===== config.mk =====
export PLATFORM = ihp-sg13g2
export DESIGN_NAME = gpu_rect_reader
export DESIGN_NICKNAME = d
export VERILOG_FILES = /design/src/rtl/gpu_rect_reader.sv
export SDC_FILE = /design/constraint.sdc
export NUM_CORES = 1
export LEC_CHECK = 0
export BUFFER_PORTS_ARGS = -buffer_cell sg13g2_buf_2
export CAP_MARGIN = 40
export CORE_UTILIZATION = 40
export DETAILED_ROUTE_END_ITERATION = 8
export PLACE_DENSITY = 0.65
export SYNTH_ARGS = -nofsm -noshare
export SYNTH_HDL_FRONTEND = slang
export SYNTH_SLANG_ARGS = --single-unit

===== constraint.sdc =====
create_clock -name clk -period 1.7 [get_ports clk]
set_input_delay 0.085 -clock clk [delete_from_list [all_inputs] [get_ports clk]]
set_output_delay 0.085 -clock clk [all_outputs]
set_load 0.05 [all_outputs]

===== src/rtl/gpu_rect_reader.sv =====
// gpu_rect_reader: scans a rectangle of the framebuffer through RAM port 2.
// The scan is row-major. Pixels are 1 bit each and are packed PACK_WIDTH to a
// word, with bit0 holding the leftmost pixel. Every row ends its own word, and
// the unused upper bits of a partial word are zero. Words are sent on a
// valid/ready stream.
//
// Ports:
//   clk, reset            clock, asynchronous active-low reset
//   X1,Y1,X2,Y2           rectangle corners, sampled on start_read
//   start_read            request pulse, honoured only when idle
//   busy, done            operation in flight / one-cycle completion pulse
//   ram_x, ram_y          RAM port 2 address
//   ram_enable_read       RAM port 2 read strobe
//   ram_read_value        pixel returned one cycle after the strobe
//   out_data, out_valid   packed word stream to the host side
//   out_ready, out_last
//   crc                   CRC-8 over accepted words (optional)
//
// Build option: define GPU_RECT_READER_CRC_EN to enable the CRC-8
// (poly 0x07, init 0x00, MSB-first) over out_data[7:0] of each accepted word.
// When the macro is not defined, crc is tied to zero.
module gpu_rect_reader #(
  parameter int unsigned PACK_WIDTH = 8,
  parameter int unsigned X_W        = 9,
  parameter int unsigned Y_W        = 8
) (
  input  logic                  clk,
  input  logic                  reset,
  input  logic [X_W-1:0]        X1,
  input  logic [Y_W-1:0]        Y1,
  input  logic [X_W-1:0]        X2,
  input  logic [Y_W-1:0]        Y2,
  input  logic                  start_read,
  output logic                  busy,
  output logic                  done,
  output logic [X_W-1:0]        ram_x,
  output logic [Y_W-1:0]        ram_y,
  output logic                  ram_enable_read,
  input  logic                  ram_read_value,
  output logic [PACK_WIDTH-1:0] out_data,
  output logic                  out_valid,
  input  logic                  out_ready,
  output logic                  out_last,
  output logic [7:0]            crc
);

  localparam int unsigned BIT_W = (PACK_WIDTH > 1) ? $clog2(PACK_WIDTH) : 1;
  localparam logic [BIT_W-1:0] BIT_LAST = BIT_W'(PACK_WIDTH - 1);

  typedef enum logic [2:0] {
    S_IDLE,
    S_READ,
    S_CAPTURE,
    S_EMIT,
    S_DONE
  } state_t;

  state_t                  state_q, state_d;
  logic [X_W-1:0]          xl_q, xl_d, xh_q, xh_d, cx_q, cx_d;
  logic [Y_W-1:0]          yh_q, yh_d, cy_q, cy_d;
  logic [BIT_W-1:0]        bit_q, bit_d;
  logic                    busy_q, busy_d;
  logic                    done_q, done_d;
  logic [X_W-1:0]          ram_x_q, ram_x_d;
  logic [Y_W-1:0]          ram_y_q, ram_y_d;
  logic                    ram_en_q, ram_en_d;
  logic [PACK_WIDTH-1:0]   data_q, data_d;
  logic                    valid_q, valid_d;
  logic                    last_q, last_d;

  logic start_acc;
  logic word_acc;

  assign start_acc = (state_q == S_IDLE) && start_read;
  assign word_acc  = (state_q == S_EMIT) && valid_q && out_ready;

  // Next-state and next-output logic
  always_comb begin
    state_d  = state_q;
    xl_d     = xl_q;
    xh_d     = xh_q;
    yh_d     = yh_q;
    cx_d     = cx_q;
    cy_d     = cy_q;
    bit_d    = bit_q;
    busy_d   = busy_q;
    done_d   = 1'b0;
    ram_x_d  = ram_x_q;
    ram_y_d  = ram_y_q;
    ram_en_d = 1'b0;
    data_d   = data_q;
    valid_d  = valid_q;
    last_d   = last_q;

    unique case (state_q)
      S_IDLE: begin
        if (start_read) begin
          // Normalise the corners so that the scan always runs low to high.
          xl_d     = (X1 < X2) ? X1 : X2;
          xh_d     = (X1 < X2) ? X2 : X1;
          yh_d     = (Y1 < Y2) ? Y2 : Y1;
          cx_d     = xl_d;
          cy_d     = (Y1 < Y2) ? Y1 : Y2;
          bit_d    = '0;
          data_d   = '0;
          busy_d   = 1'b1;
          ram_x_d  = cx_d;
          ram_y_d  = cy_d;
          ram_en_d = 1'b1;
          state_d  = S_READ;
        end
      end

      S_READ: begin
        state_d = S_CAPTURE;
      end

      S_CAPTURE: begin
        data_d[bit_q] = ram_read_value;
        if ((bit_q == BIT_LAST) || (cx_q == xh_q)) begin
          valid_d = 1'b1;
          last_d  = (cx_q == xh_q) && (cy_q == yh_q);
          state_d = S_EMIT;
        end else begin
          bit_d    = bit_q + BIT_W'(1);
          cx_d     = cx_q + X_W'(1);
          ram_x_d  = cx_d;
          ram_y_d  = cy_q;
          ram_en_d = 1'b1;
          state_d  = S_READ;
        end
      end

      S_EMIT: begin
        // Word and last flag are held until the consumer takes them.
        if (word_acc) begin
          valid_d = 1'b0;
          last_d  = 1'b0;
          if (last_q) begin
            busy_d  = 1'b0;
            done_d  = 1'b1;
            state_d = S_DONE;
          end else begin
            // End of row is found by equality with xh, so 511 never wraps.
            if (cx_q == xh_q) begin
              cx_d = xl_q;
              cy_d = cy_q + Y_W'(1);
            end else begin
              cx_d = cx_q + X_W'(1);
            end
            data_d   = '0;
            bit_d    = '0;
            ram_x_d  = cx_d;
            ram_y_d  = cy_d;
            ram_en_d = 1'b1;
            state_d  = S_READ;
          end
        end
      end

      S_DONE: begin
        state_d = S_IDLE;
      end

      default: begin
        state_d = S_IDLE;
      end
    endcase
  end

  // State and output registers
  always_ff @(posedge clk or negedge reset) begin
    if (!reset) begin
      state_q  <= S_IDLE;
      xl_q     <= '0;
      xh_q     <= '0;
      yh_q     <= '0;
      cx_q     <= '0;
      cy_q     <= '0;
      bit_q    <= '0;
      busy_q   <= 1'b0;
      done_q   <= 1'b0;
      ram_x_q  <= '0;
      ram_y_q  <= '0;
      ram_en_q <= 1'b0;
      data_q   <= '0;
      valid_q  <= 1'b0;
      last_q   <= 1'b0;
    end else begin
      state_q  <= state_d;
      xl_q     <= xl_d;
      xh_q     <= xh_d;
      yh_q     <= yh_d;
      cx_q     <= cx_d;
      cy_q     <= cy_d;
      bit_q    <= bit_d;
      busy_q   <= busy_d;
      done_q   <= done_d;
      ram_x_q  <= ram_x_d;
      ram_y_q  <= ram_y_d;
      ram_en_q <= ram_en_d;
      data_q   <= data_d;
      valid_q  <= valid_d;
      last_q   <= last_d;
    end
  end

  assign busy            = busy_q;
  assign done            = done_q;
  assign ram_x           = ram_x_q;
  assign ram_y           = ram_y_q;
  assign ram_enable_read = ram_en_q;
  assign out_data        = data_q;
  assign out_valid       = valid_q;
  assign out_last        = last_q;

`ifdef GPU_RECT_READER_CRC_EN
  logic [7:0] crc_q, crc_d;

  // One byte of CRC-8, poly 0x07, MSB first
  function automatic logic [7:0] crc8_byte(input logic [7:0] c, input logic [7:0] d);
    logic [7:0] r;
    r = c ^ d;
    for (int i = 0; i < 8; i++) begin
      r = r[7] ? ((r << 1) ^ 8'h07) : (r << 1);
    end
    return r;
  endfunction

  // Cleared on start, folded with each accepted word, held after done
  always_comb begin
    crc_d = crc_q;
    if (start_acc) begin
      crc_d = 8'h00;
    end else if (word_acc) begin
      crc_d = crc8_byte(crc_q, 8'(data_q));
    end
  end

  always_ff @(posedge clk or negedge reset) begin
    if (!reset) begin
      crc_q <= 8'h00;
    end else begin
      crc_q <= crc_d;
    end
  end

  assign crc = crc_q;
`else
  assign crc = 8'h00;
`endif

endmodule


==> results of run 1 <==
==> logic make-up (layout without fill, tap and decap cells) <==
| kind of cell | count (synthesis) | in the layout |
|---|---|---|
| flip-flops | 70 | 70 |
| buffers and inverters | 95 | 205 |
| AO/OA/AOI/OAI | 158 | 158 |
| XOR/XNOR | 26 | 26 |
| AND/OR/NAND/NOR | 231 | 231 |
| multiplexers | 41 | 41 |
| other | 1 | 8 |
==> metal layers <==
layer	GRT usage (%)	part of all wire, %	vias to the layer above
Metal1	-	-	2424
Metal3	12.2	44	149
Metal2	19.7	52	2206
Metal5	0	0	-
Metal4	0.183	3.6	0
==> report_power, final <==
part / internal [mW] / switching (mW)
Sequential: 3.19 / 0.376
Combinational: 1.33 / 1.94
Clock: 1.42 / 0.595
==> state kept, by name, summed over array words and instances, names as in the netlist <==
register	count
bit_q	3
busy	1
cy_q	8
done	1
out_data	8
out_last	1
out_valid	1
ram_enable_read	1
ram_x	9
ram_y	8
state_q	3
xh_q	9
xl_q	9
yh_q	8
==> timing repair <==
item                                    in CTS  in global routing
gates resized for setup                      0                  1
setup buffers                                0                  2
endpoints found under the setup margin       0                 15
hold buffers                                 5                  3
endpoints found under the hold margin        5                  3
==> synthesized netlist by cell type (all sizes together) <==
library cell / n / area share (%)
nand3: 20 / 2.0
a21oi: 36 / 3.6
nor2b: 15 / 1.6
nand2b: 28 / 2.9
and2: 12 / 1.2
o21ai: 75 / 7.6
mux2: 41 / 8.3
nand4: 15 / 1.8
or3: 4 / 0.56
xnor2: 15 / 2.4
a21o: 19 / 2.7
dfrbpq: 70 / 38
or2: 4 / 0.40
nor4: 8 / 1.1
and3: 4 / 0.56
a22oi: 15 / 1.8
and4: 1 / 0.16
a221oi: 13 / 2.1
xor2: 11 / 1.8
nor2: 53 / 4.3
inv: 37 / 2.3
buf: 58 / 6.4
tielo: 1 / 0.081
nand2: 35 / 2.9
nand3b: 5 / 0.70
nor3: 27 / 2.9
==> metrics by stage <==
step                area, sq um  util, %
floorplan                  9060        -
global placement           9600     43.5
detailed placement         9600     43.5
CTS                       10500     47.5
global route              10600     47.9
finish                    10600     47.9
==> worst max path at each step <==
stage | startpoint | end | slack [ns]
2_1_floorplan | ram_x[0] | ram_x[3] | 0.12
3_3_place_gp | X1[0] | xl_q[0] | 0.12
3_5_place_dp | X1[0] | ram_x[0] | 0.09
4_1_cts | X1[8] | xl_q[0] | 0.10
5_1_grt | ram_x[6] | ram_y[1] | 0.004
6_report | ram_x[6] | ram_y[1] | 0.12
==> cell type report <==
| cell class | instances | area [sq um] | area share, % |
|---|---|---|---|
| clock buffers | 17 | 749 | 7.09 |
| clock inverters | 10 | 54.4 | 0.515 |
| inverters | 37 | 207 | 1.96 |
| multi-input cells | 456 | 4800 | 45.4 |
| flip-flops and latches | 70 | 3430 | 32.4 |
| tie cells | 8 | 58.1 | 0.549 |
| repair buffers | 141 | 1270 | 12.0 |
==> worst max-delay path: stages (launching register included) <==
cell,delay (ns)
dfrbpq_1,0.27
xnor2_1,0.13
nand3_1,0.15
or3_1,0.20
buf_1,0.16
buf_1,0.14
o21ai_1,0.12
a221oi_1,0.10
nor2_1,0.09
a21o_1,0.12
==> metrics list, run 1 <==
- Run status: finished, violations left
- The checks that failed: max-fanout violations.
- Standby leakage power: 782 nW
- The worst register-to-register path ends at ram_y[1].
- Summing the areas of all compound-gate instances in the mapped netlist gives 17.8% of the synthesized area.
- Basic-gate share of the synthesized area counting and, or, nand and nor cells: 23.0%
- Clock insertion delay at the later pin of the skew report: 0.30 ns
* Total global routing track utilization: 7.83%
- Post-detailed-route wirelength per cell: 27.0 microns
- In the final layout, the share of cells above drive strength 1 is 14.2%.
- Max-capacitance violation count: 0
- R2r setup slk: 0.12 ns
- Hold Path Stages: 3
- Routability-driven placement finished with a final weighted congestion of 0.493.
- The tree is rooted in a buf_8.
- Metal4 routed WL: 725 microns
* Number of sinks on the clock net: 70
* Unrepaired setup endpoints after global routing: false
- Highest fanout seen on the critical path: 8
- After floorplanning, the core was sized to cover 22100 sq um.
* Clock buffers created by TritonCTS: 17
- Warnings, synthesis: 1
* Number of primary I/O pins: 77
- Excluding fillers, the count of instances in the completed layout stands at 739.
- The number of hold violations in the final report came to 0.
- Entering global routing, the biggest net connects 17 pins.
* Antenna-violating nets left: 0
- Antenna Cells: 0
- Crit Path Class: reg -> reg
- Overall die width: 185 microns
- Relative slew slack: 85.1%
- Filler Cell Count: 1322
* Number of synthesized register bits: 70
- Number of global-route vias before repair: 4775
- Summing over every cut layer, the via total after detailed routing is 4779.
* Mean cell area of the mapped netlist: 14.5 sq um
- Layout net count: 770
- Post-synthesis instance area: 9010 sq um
- Gate count after technology mapping: 622
* Drt first-iter violations: 239
* Post-layout worst setup margin: 0.116 ns
* Max-fanout violation count: 1
- Data arrival at the endpoint of the critical path: 1.76 ns
* Worst hold path type: in -> reg
* Cell total after placement: 702
* Most common cell after layout, fill and taps aside: o21ai_1
- Overall power consumption after layout is estimated at 8.85 mW.
* Post-detailed-route via-to-cell ratio: 6.47
- Endpoint of the worst hold-timing path: yh_q[6]
- Crit path required time: 1.87 ns
- Depth of the worst register-to-register path: 9
* Total congestion overflow after global routing: 0
- Worst-case clock buffer depth: 2
- Fin crit share: 93.2%
* Worst setup slack after placement: 0.0950 ns
- In this run the critical register-to-register path is launched from ram_x[6].
- VDD sags by at most 0.0261 V.
* Finish-stage setup viols: 0
- Critical path startpoint category: flop
- Sequential fraction of the synthesis area: 38.1%
- Number of max-slew violations in the final report: 0
- The pre-antenna-repair detailed-routing pass consisted of 5 iterations.
- By area, the combinational part of the netlist is dominated by simple AND/OR/NAND/NOR gates.
* Transition time at the pin with the least slew margin: 0.375 ns
- The number of antenna violations at the first check in global routing is 0.
- Final routed DRC violation total: 0
- The detailed router put a total of 10400 microns of wire on Metal2.
- Wire length of the first global-routing pass: 31000 microns
- Post-synthesis share of cell area spent on xor and xnor gates: 4.19%
- CTS tree: done
- For this configuration, the core starts out at a cell density of 40.8%.
- Worst setup EP type: flop
* Final HPWL from detailed placement: 15800 microns
- CTS H-tree depth: 4
* Die boundary height: 185 microns
* Clock slew seen by the registers of the worst setup and hold paths: 0.03 ns
- Adding up every negative setup slack in the final design gives 0 ns.
- Dividing total power by cell area gives a power density of 837 nW/um^2.
- Final hold analysis gives a worst-case slack of 0.0172 ns.
- Crit path time final: 1.58 ns
- Multiplexer share of the synthesized area: 8.26%
- After floorplanning, the core was divided into 39 placement rows.
* Synthesis-to-finish area growth: 17.4%
* Most used cells in the layout excluding fill and tap cells: 75 x o21ai_1, 72 x buf_2, 70 x dfrbpq_1, 56 x buf_1, 52 x nor2_1
- Routed wire length: 19900 microns
* Setup Skew: 0.0121 ns
* Max Fclk: 0.631 GHz
- Tap insertion was completed with 0 tapcells.
- In this run the most critical hold path is launched from Y1[6].
- Synthesis instantiated 36 different standard cells from the library.
- The count of buffers added on input and output ports is 68.
- The floorplan step defined a die boundary enclosing 34300 sq um.
* Metal3 Wirelength: 8770 microns
(Power assumes the default switching activity.)
==> inputs of run 2 (changes only) <==
ABC_AREA = 1   (was unset)
PLACE_DENSITY = 0.66   (was 0.65)
==> run 2 against run 1 <==
Net effect: the run still ends with max-fanout violations unresolved; register-to-register slack better by 0.02 ns; global-route usage down 0.076 points; first-iteration DRC count up 8.4%; combinational power down 6.4%; sequential share of layout area up 4.0 points; clock skew down 0.0068 ns; utilization up 1.8 points; worst hold slack better by 0.012 ns; worst setup slack better by 0.016 ns; routed wire length down 15%; largest power group unchanged.
==> metrics list, run 2 <==
* Placed Area: 8570 sq um (was 9600 sq um)
* Synth area leader: dfrbpq_1 (unchanged)
- Data arrival at the endpoint of the critical path: 1.73 ns (was 1.76 ns)
* Worst setup EP type: flop (unchanged)
- Hold Path Stages: 3 (unchanged)
- The worst-case headroom to the max-slew limit came to 90.2% (was 85.1%).
* Overall die width: 175 microns (was 185 microns)
- Most common cell after layout, fill and taps aside: inv_1 (was o21ai_1)
- Unrepaired setup endpoints after global routing: true (was false)
* Post-layout worst setup margin: 0.132 ns (was 0.116 ns)
- The top-area cell type share of the netlist area came to 43.9% (was 38.1%).
- Finish-stage setup viols: 0 (unchanged)
* Sequential fraction of the synthesis area: 43.9% (was 38.1%)
- Top cells by area, synth: dfrbpq_1 44%, o21ai_1 8.4%, nand2_1 7.4% (was dfrbpq_1 38%, mux2_1 8.3%, o21ai_1 7.6%)
- The number of well-tap cells placed came to 0 (unchanged).
* Dominant cell by count in the synthesized netlist: inv_1 (was o21ai_1)
- The residual overflow from global routing was 0 (unchanged).
- The number of nets in the layout was 741 (was 770).
- The placement-stage worst setup slack came to 0.142 ns (was 0.0950 ns).
* Final core utilization: 49.7% (was 47.9%)
- Post-detailed-route via-to-cell ratio: 6.00 (was 6.47)
- The violation count after the first detailed-routing iteration is 259 (was 239).
* Total via count after detailed routing: 4258 (was 4779)
- The number of clock sinks was 70 (unchanged).
* Number of global-route vias before repair: 4274 (was 4775)
- The global-route usage over all layers came to 7.75% (was 7.83%).
- The wire length of the first global-routing pass was 27300 microns (was 31000 microns).
- Highest fanout seen on the critical path: 5 (was 8)
- The I/O pin count is 77 (unchanged).
- Number of max-slew violations in the final report: 0 (unchanged)
- Post-synthesis instance area: 7820 sq um (was 9010 sq um)
- The timing-limited maximum frequency was 0.638 GHz (was 0.631 GHz).
* Mean cell area of the mapped netlist: 13.3 sq um (was 14.5 sq um)
- Die boundary height: 175 microns (was 185 microns)
* Cell at the root of the clock tree: buf_8 (unchanged)
- The maximum clock skew at final layout is 0.00530 ns (was 0.0121 ns).
- Post-detailed-route wirelength per cell: 23.9 microns (was 27.0 microns)
- Gate count after technology mapping: 587 (was 622)
- The final cell area excluding filler cells is 9410 sq um (was 10600 sq um).
- Antenna Cells: 0 (unchanged)
* Antenna-violating nets left: 0 (unchanged)
* Run status: finished, violations left (unchanged)
- The path depth of the worst reg2reg path came to 10 (was 9).
- Critical path startpoint category: flop (unchanged)
* Fin crit share: 92.2% (was 93.2%)
- Worst hold path type: in -> reg (unchanged)
- The main flop type after synthesis was dfrbpq_1 (unchanged).
- The transition time of the tightest slew-check pin is 0.246 ns (was 0.375 ns).
- The peak supply drop was 0.0149 V (was 0.0261 V).
- The full die area was 30600 sq um (was 34300 sq um).
* Share of post-route cells with drive strength above 1: 16.8% (was 14.2%)
- Violated checks: max-fanout violations (unchanged).
* Number of synthesized register bits: 70 (unchanged)
* Crit path required time: 1.86 ns (was 1.87 ns)
- The reported max-cap violation count came to 0 (unchanged).
* Buffers added on ports: 68 (unchanged)
* First-pass DRT Iterations: 4 (was 5)
- Top cells by count, synth: 82 x inv_1, 80 x nand2_1, 72 x o21ai_1 (was 75 x o21ai_1, 70 x dfrbpq_1, 52 x nor2_1)
- Power Total: 8.70 mW (was 8.85 mW)
- Most used cells in the layout excluding fill and tap cells: 91 x inv_1, 80 x nand2_1, 74 x buf_2, 72 x o21ai_1, 70 x dfrbpq_1 (was 75 x o21ai_1, 72 x buf_2, 70 x dfrbpq_1, 56 x buf_1, 52 x nor2_1)
* Synthesis-to-finish area growth: 20.4% (was 17.4%)
* Number of unique standard cell types used by synthesis: 30 (was 36)
- The count of unresolved DRC violations after routing is 0 (unchanged).
- The initial standard-cell utilization of the core came to 41.3% (was 40.8%).
- Routed wire length: 17000 microns (was 19900 microns)
- Placeable core region: 18900 sq um (was 22100 sq um)
- Clock buffers created by TritonCTS: 17 (unchanged)
* Final Hold Viols: 0 (unchanged)
- The number of H-tree levels is 4 (unchanged).
* Warnings, synthesis: 1 (unchanged)
* Clock slew seen by the registers of the worst setup and hold paths: 0.03 ns (about the same)
* Final HPWL from detailed placement: 13600 microns (was 15800 microns)
- The number of max-fanout violations in the final report came to 1 (unchanged).
- The maximum count of clock buffers along a single path is 2 (unchanged).
- Crit Path Class: reg -> reg (unchanged)
* Maximum number of pins on one net before global-route repair: 17 (unchanged)
- The total leakage power was 648 nW (was 782 nW).
- Clock insertion delay at the later pin of the skew report: 0.29 ns (was 0.30 ns)
- The weighted congestion reported at the end of routability-driven placement was 0.511 (was 0.493).
* Crit path time final: 1.57 ns (was 1.58 ns)
- Number of antenna violations at the first check in global routing: 0 (unchanged)
- The number of standard-cell rows in the floorplan is 36 (was 39).
* CTS tree: done (unchanged)
- PwrDens: 925 nW/um^2 (was 837 nW/um^2)
[run 2: cell types whose count changed in the layout (fill, tap and decap cells not counted), sizes merged, moves of 9 or more]
cell / before / now
a21o: 19 / 1
a21oi: 36 / 49
buf: 150 / 136
inv: 47 / 99
mux2: 41 / 0
nand2: 35 / 89
nand2b: 28 / 13
nand3: 20 / 35
nand4: 15 / 4
nor2: 53 / 66
nor2b: 15 / 6
nor3: 27 / 12
[run 2: critical path, cell delays in order, from the launching register on]
cell	delay, ns
dfrbpq_1	0.25
xnor2_1	0.13
nand3_1	0.12
nor2_2	0.11
nand4_1	0.11
buf_2	0.12
nor3_2	0.15
nand4_1	0.18
nand2_1	0.06
nand3_1	0.12
a21oi_1	0.09
[run 2: through the flow]
step | instances | TNS (ns) | hold slack, ns
after floorplan | 594 | 0 | 0.182
after global placement | 680 | 0 | 0.277
after CTS | 707 | 0 | 0.00193
after detailed placement | 680 | 0 | 0.285
final | 710 | 0 | 0.0296
after global routing | 710 | -0.00531 | 0.0252
[run 2: worst paths after layout]
| kind | start | end | slack, ns |
|---|---|---|---|
| min in group asynchronous | reset | ram_x[5] | 0.37 |
| max in group asynchronous | reset | out_data[1] | 0.78 |
| max | ram_x[3] | ram_y[7] | 0.13 |
| max reg2reg | ram_x[3] | ram_y[7] | 0.13 |
| min reg2reg | out_data[0] | out_data[0] | 0.29 |
| min | Y2[3] | yh_q[3] | 0.03 |
[run 2: layout make-up]
cell class | count | area, sq um
fillers | 1130 | 9530
multi-input cells | 396 | 3590
flip-flops and latches | 70 | 3430
repair buffers | 120 | 1030
clock buffers | 17 | 749
inverters | 89 | 503
tie cells | 8 | 58.1
clock inverters | 10 | 54.4
[run 2: report_power, final]
group          internal (mW)  total (mW)  switching (mW)
combinational           1.05        3.05            2.00
clock                   1.42        2.01           0.583
sequential              3.25        3.64           0.395
total                   5.72        8.70            2.97
[run 2: cell families (layout without fill, tap and decap cells)]
kind of cell	count (synthesis)	after routing	synth area share [%]
compound gates	145	145	17.9
xor+xnor	16	16	2.97
buf+inv	120	236	10.2
flops	70	70	43.9
other cells	1	8	0.0929
simple gates	235	235	25.0
[run 2: repair_timing]
item	CTS	global route
resized for setup	0	3
hold endpoints to repair	0	1
hold buffers	0	1
setup endpoints to repair	0	18
setup buffers	0	2
[run 2: metal layers]
layer   vias up  wire [microns]  track usage (%)
Metal1     2193               -                -
Metal2     1969            8620             19.0
Metal3       96            7880             12.6
Metal4        0             477           0.0890
Metal5        -               0                0
==> inputs of run 3 (changes only) <==
CELL_PAD_IN_SITES_DETAIL_PLACEMENT = 2   (was unset)
CELL_PAD_IN_SITES_GLOBAL_PLACEMENT = 2   (was unset)
CORE_UTILIZATION = 36   (was 40)
PLACE_DENSITY = 0.89   (was 0.66)
RECOVER_POWER = 100   (was unset)
==> run 3 against run 2 <==
Net effect: the run ends with max-fanout violations, negative setup slack unresolved; register-to-register slack got worse by 0.17 ns; non-clock buffer count increased by 13; utilization decreased by 4.4 points; routed wire length increased by 42%; cell count increased by 1.8%; power increased by 7.2%; clock-buffer cell count unchanged; sequential share of layout area decreased by 0.43 points; clock skew increased by 0.0080 ns; via count increased by 9.5%; die area increased by 8.8%; largest power group unchanged.
==> metrics list, run 3 (synthesized netlist as in run 2, its figures left out) <==
* Finish-stage setup viols: 4 (was 0)
- The accumulated negative setup slack was -0.0801 ns (was 0 ns).
- Share of total power consumed by net switching: 37.3% (was 34.2%)
- The routed length per instance is 33.2 microns (was 23.9 microns).
* Layout net count: 754 (was 741)
* Std cell rows: 38 (was 36)
- The maximum number of pins on one net before global-route repair was 17 (unchanged).
* Combined flip-flop and latch cell area: 3440 sq um (was 3430 sq um)
- Routed wire length: 24000 microns (was 17000 microns)
- Number of max-slew violations in the final report: 0 (unchanged)
- Total via count after detailed routing: 4663 (was 4258)
- The area of the core is 21100 sq um (was 18900 sq um).
- Metal2 WL: 13300 microns (was 8620 microns)
* Metal3 Wirelength: 9610 microns (was 7880 microns)
- PwrDens: 977 nW/um^2 (was 925 nW/um^2)
* Most common cell after layout, fill and taps aside: inv_1 (unchanged)
- Hold buffers post-CTS: 0 (unchanged)
- The worst hold-check path type is in -> reg (unchanged).
* CTS tree: done (unchanged)
* Number of cells in the finished layout apart from fillers: 723 (was 710)
- Run status: finished, violations left (unchanged).
- Synthesis-to-finish area growth: 22.1% (was 20.4%)
- Filler Cell Count: 1430 (was 1130)
- Multi-input logic area: 3610 sq um (was 3590 sq um)
- The antenna diode count was 0 (unchanged).
- Final HPWL from detailed placement: 16400 microns (was 13600 microns)
* Die area: 33300 sq um (was 30600 sq um)
* Number of antenna violations at the first check in global routing: 0 (unchanged)
- Internal power: 5.85 mW (was 5.72 mW)
- Most used cells in the layout excluding fill and tap cells: 91 x inv_1, 79 x nand2_1, 75 x buf_1, 72 x o21ai_1, 65 x dfrbpq_1 (was 91 x inv_1, 80 x nand2_1, 74 x buf_2, 72 x o21ai_1, 70 x dfrbpq_1).
* Worst Hold Margin: 0.0267 ns (was 0.0296 ns)
- Critical Path, Cell by Cell: inv_1, nand2_1, o21ai_1, nor3_2, nand4_1, buf_2, nor3_2, buf_2, nand4_1, nand2_1, nand3_1, a21oi_1 (was xnor2_1, nand3_1, nor2_2, nand4_1, buf_2, nor3_2, nand4_1, nand2_1, nand3_1, a21oi_1)
- The count of unresolved DRC violations after routing is 0 (unchanged).
- Number of primary I/O pins: 77 (unchanged)
* Number of global-route vias before repair: 4794 (was 4274)
- The clock share of power was 21.9% (was 23.1%).
* Combinational group share of total power: 38.6% (was 35.0%)
* Placed Area: 8600 sq um (was 8570 sq um)
* Relative slew slack: 86.6% (was 90.2%)
- The width of the die is 182 microns (was 175 microns).
- The wire length of the first global-routing pass is 35400 microns (was 27300 microns).
- The Metal4 wirelength from detailed routing was 1100 microns (was 477 microns).
- The reported max-cap violation count is 0 (unchanged).
- First-pass DRT Iterations: 5 (was 4)
* Crit path time final: 1.74 ns (was 1.57 ns)
* Share of post-route cells with drive strength above 1: 15.5% (was 16.8%)
- Highest fanout seen on the critical path: 5 (unchanged)
* Worst IR Drop VDD: 0.0156 V (was 0.0149 V)
* Violated checks: max-fanout violations, negative setup slack (was max-fanout violations)
- The maximum clock skew at final layout was 0.0133 ns (was 0.00530 ns).
* Post-layout worst setup margin: -0.0386 ns (was 0.132 ns)
* Crit Path Class: reg -> reg (unchanged)
- The number of max-fanout violations in the final report came to 1 (unchanged).
- Largest incremental delay on the critical path: 0.20 ns (was 0.25 ns)
- Final core utilization: 45.3% (was 49.7%)
- Switching pwr: 3.48 mW (was 2.97 mW)
- Antenna-violating nets left: 0 (unchanged)
- Total congestion overflow after global routing: 0 (unchanged)
* Post-detailed-route via-to-cell ratio: 6.45 (was 6.00)
- The global-route usage over all layers was 9.35% (was 7.75%).
* Max Fclk: 0.575 GHz (was 0.638 GHz)
- Unrepaired setup endpoints after global routing: true (unchanged).
- The cell at the root of the clock tree was buf_8 (unchanged).
- The kind of cell adding the most delay to the critical path is simple AND/OR/NAND/NOR gates (unchanged).
- The final cell area excluding filler cells came to 9550 sq um (was 9410 sq um).
- The transition time of the tightest slew-check pin is 0.336 ns (was 0.246 ns).
- The number of H-tree levels is 4 (unchanged).
* Crit path buf inv count: 3 (was 1)
* Worst setup EP type: flop (unchanged)
* Standby leakage power: 761 nW (was 648 nW)
* Final Hold Viols: 0 (unchanged)
- Fin crit share: 102% (was 92.2%)
* Drt first-iter violations: 249 (was 259)
* Final weighted congestion in routability-driven placement: 0.519 (was 0.511)
* Cell total after placement: 681 (was 680)
* Worst setup slack after placement: 0.0149 ns (was 0.142 ns)
- The total of buffers placed on input and output ports came to 68 (unchanged).
* Clock insertion delay at the later pin of the skew report: 0.30 ns (was 0.29 ns)
* Data arrival at the endpoint of the critical path: 1.91 ns (was 1.73 ns)
- Initial core utilization: 37.0% (was 41.3%)
- Well Taps: 0 (unchanged)
- Seq pwr share: 39.5% (was 41.9%)
* Slowest cell on crit path: dfrbpq_1 (unchanged)
- The height of the chip came to 182 microns (was 175 microns).
- The total power draw came to 9.33 mW (was 8.70 mW).
- The startpoint kind of the worst setup timing path is a flop (unchanged).
- The worst endpoint required time came to 1.87 ns (was 1.86 ns).
* Worst-case clock buffer depth: 2 (unchanged)
- Number of sinks on the clock net: 70 (unchanged)
* Clock slew seen by the registers of the worst setup and hold paths: 0.03 ns (about the same)
- Clock buffers created by TritonCTS: 17 (unchanged)
run 3: cell types whose count changed in the layout (fill, tap and decap cells not counted), moves of 2 or more:
cell      previous run  this run
dfrbpq_1            70        65
buf_8                2         5
nor2_2               6         8
buf_1               44        75
dfrbpq_2             0         5
nor2_1              60        58
buf_2               74        53
run 3: path summary, 6_finish.rpt:
| kind | to | slack (ns) | startpoint | cells past startpoint |
|---|---|---|---|---|
| worst max register to register | ram_y[7] | -0.04 | xh_q[1] | 12 |
| min in group asynchronous | xh_q[1] | 0.12 | reset | 1 |
| worst min-delay path | yh_q[2] | 0.03 | Y2[2] | 3 |
| max in group asynchronous | ram_y[6] | 1.00 | reset | 3 |
| worst min register to register | out_data[4] | 0.29 | out_data[4] | 2 |
| worst max-delay path | ram_y[7] | -0.04 | xh_q[1] | 12 |
run 3: area by class of cell:
class	instances	area share (%)
Sequential cell	70	36.0
Clock inverter	10	0.570
Multi-Input combinational cell	396	37.8
Inverter	89	5.30
Timing Repair Buffer	133	11.9
Tie cell	8	0.608
Clock buffer	17	7.85
run 3: timing repair:
action                     CTS  global route
setup buffers                2            13
resized for setup            1            17
pin swaps                    3             7
setup endpoints to repair   18            27
run 3: power by group through the flow:
stage	Clock, mW	Sequential, mW	Combinational [mW]
after CTS	2.06	3.67	3.34
after floorplan	0	3.92	1.93
after detailed placement	0	3.66	3.20
final	2.04	3.69	3.60
after global routing	2.13	3.76	3.93
after global placement	0	3.64	3.03
run 3: worst register-to-register path, stage by stage, from the launching register on:
cell,delay [ns]
dfrbpq_1,0.20
inv_1,0.10
nand2_1,0.07
o21ai_1,0.07
nor3_2,0.17
nand4_1,0.15
buf_2,0.12
nor3_2,0.10
buf_2,0.13
nand4_1,0.15
nand2_1,0.09
nand3_1,0.15
a21oi_1,0.11
run 3: routing by layer:
metal | track usage [%] | vias up | part of all wire (%)
Metal5 | 0 | - | 0.10
Metal3 | 13.4 | 160 | 40
Metal1 | - | 2224 | -
Metal2 | 25.4 | 2275 | 55
Metal4 | 0.0405 | 4 | 4.6
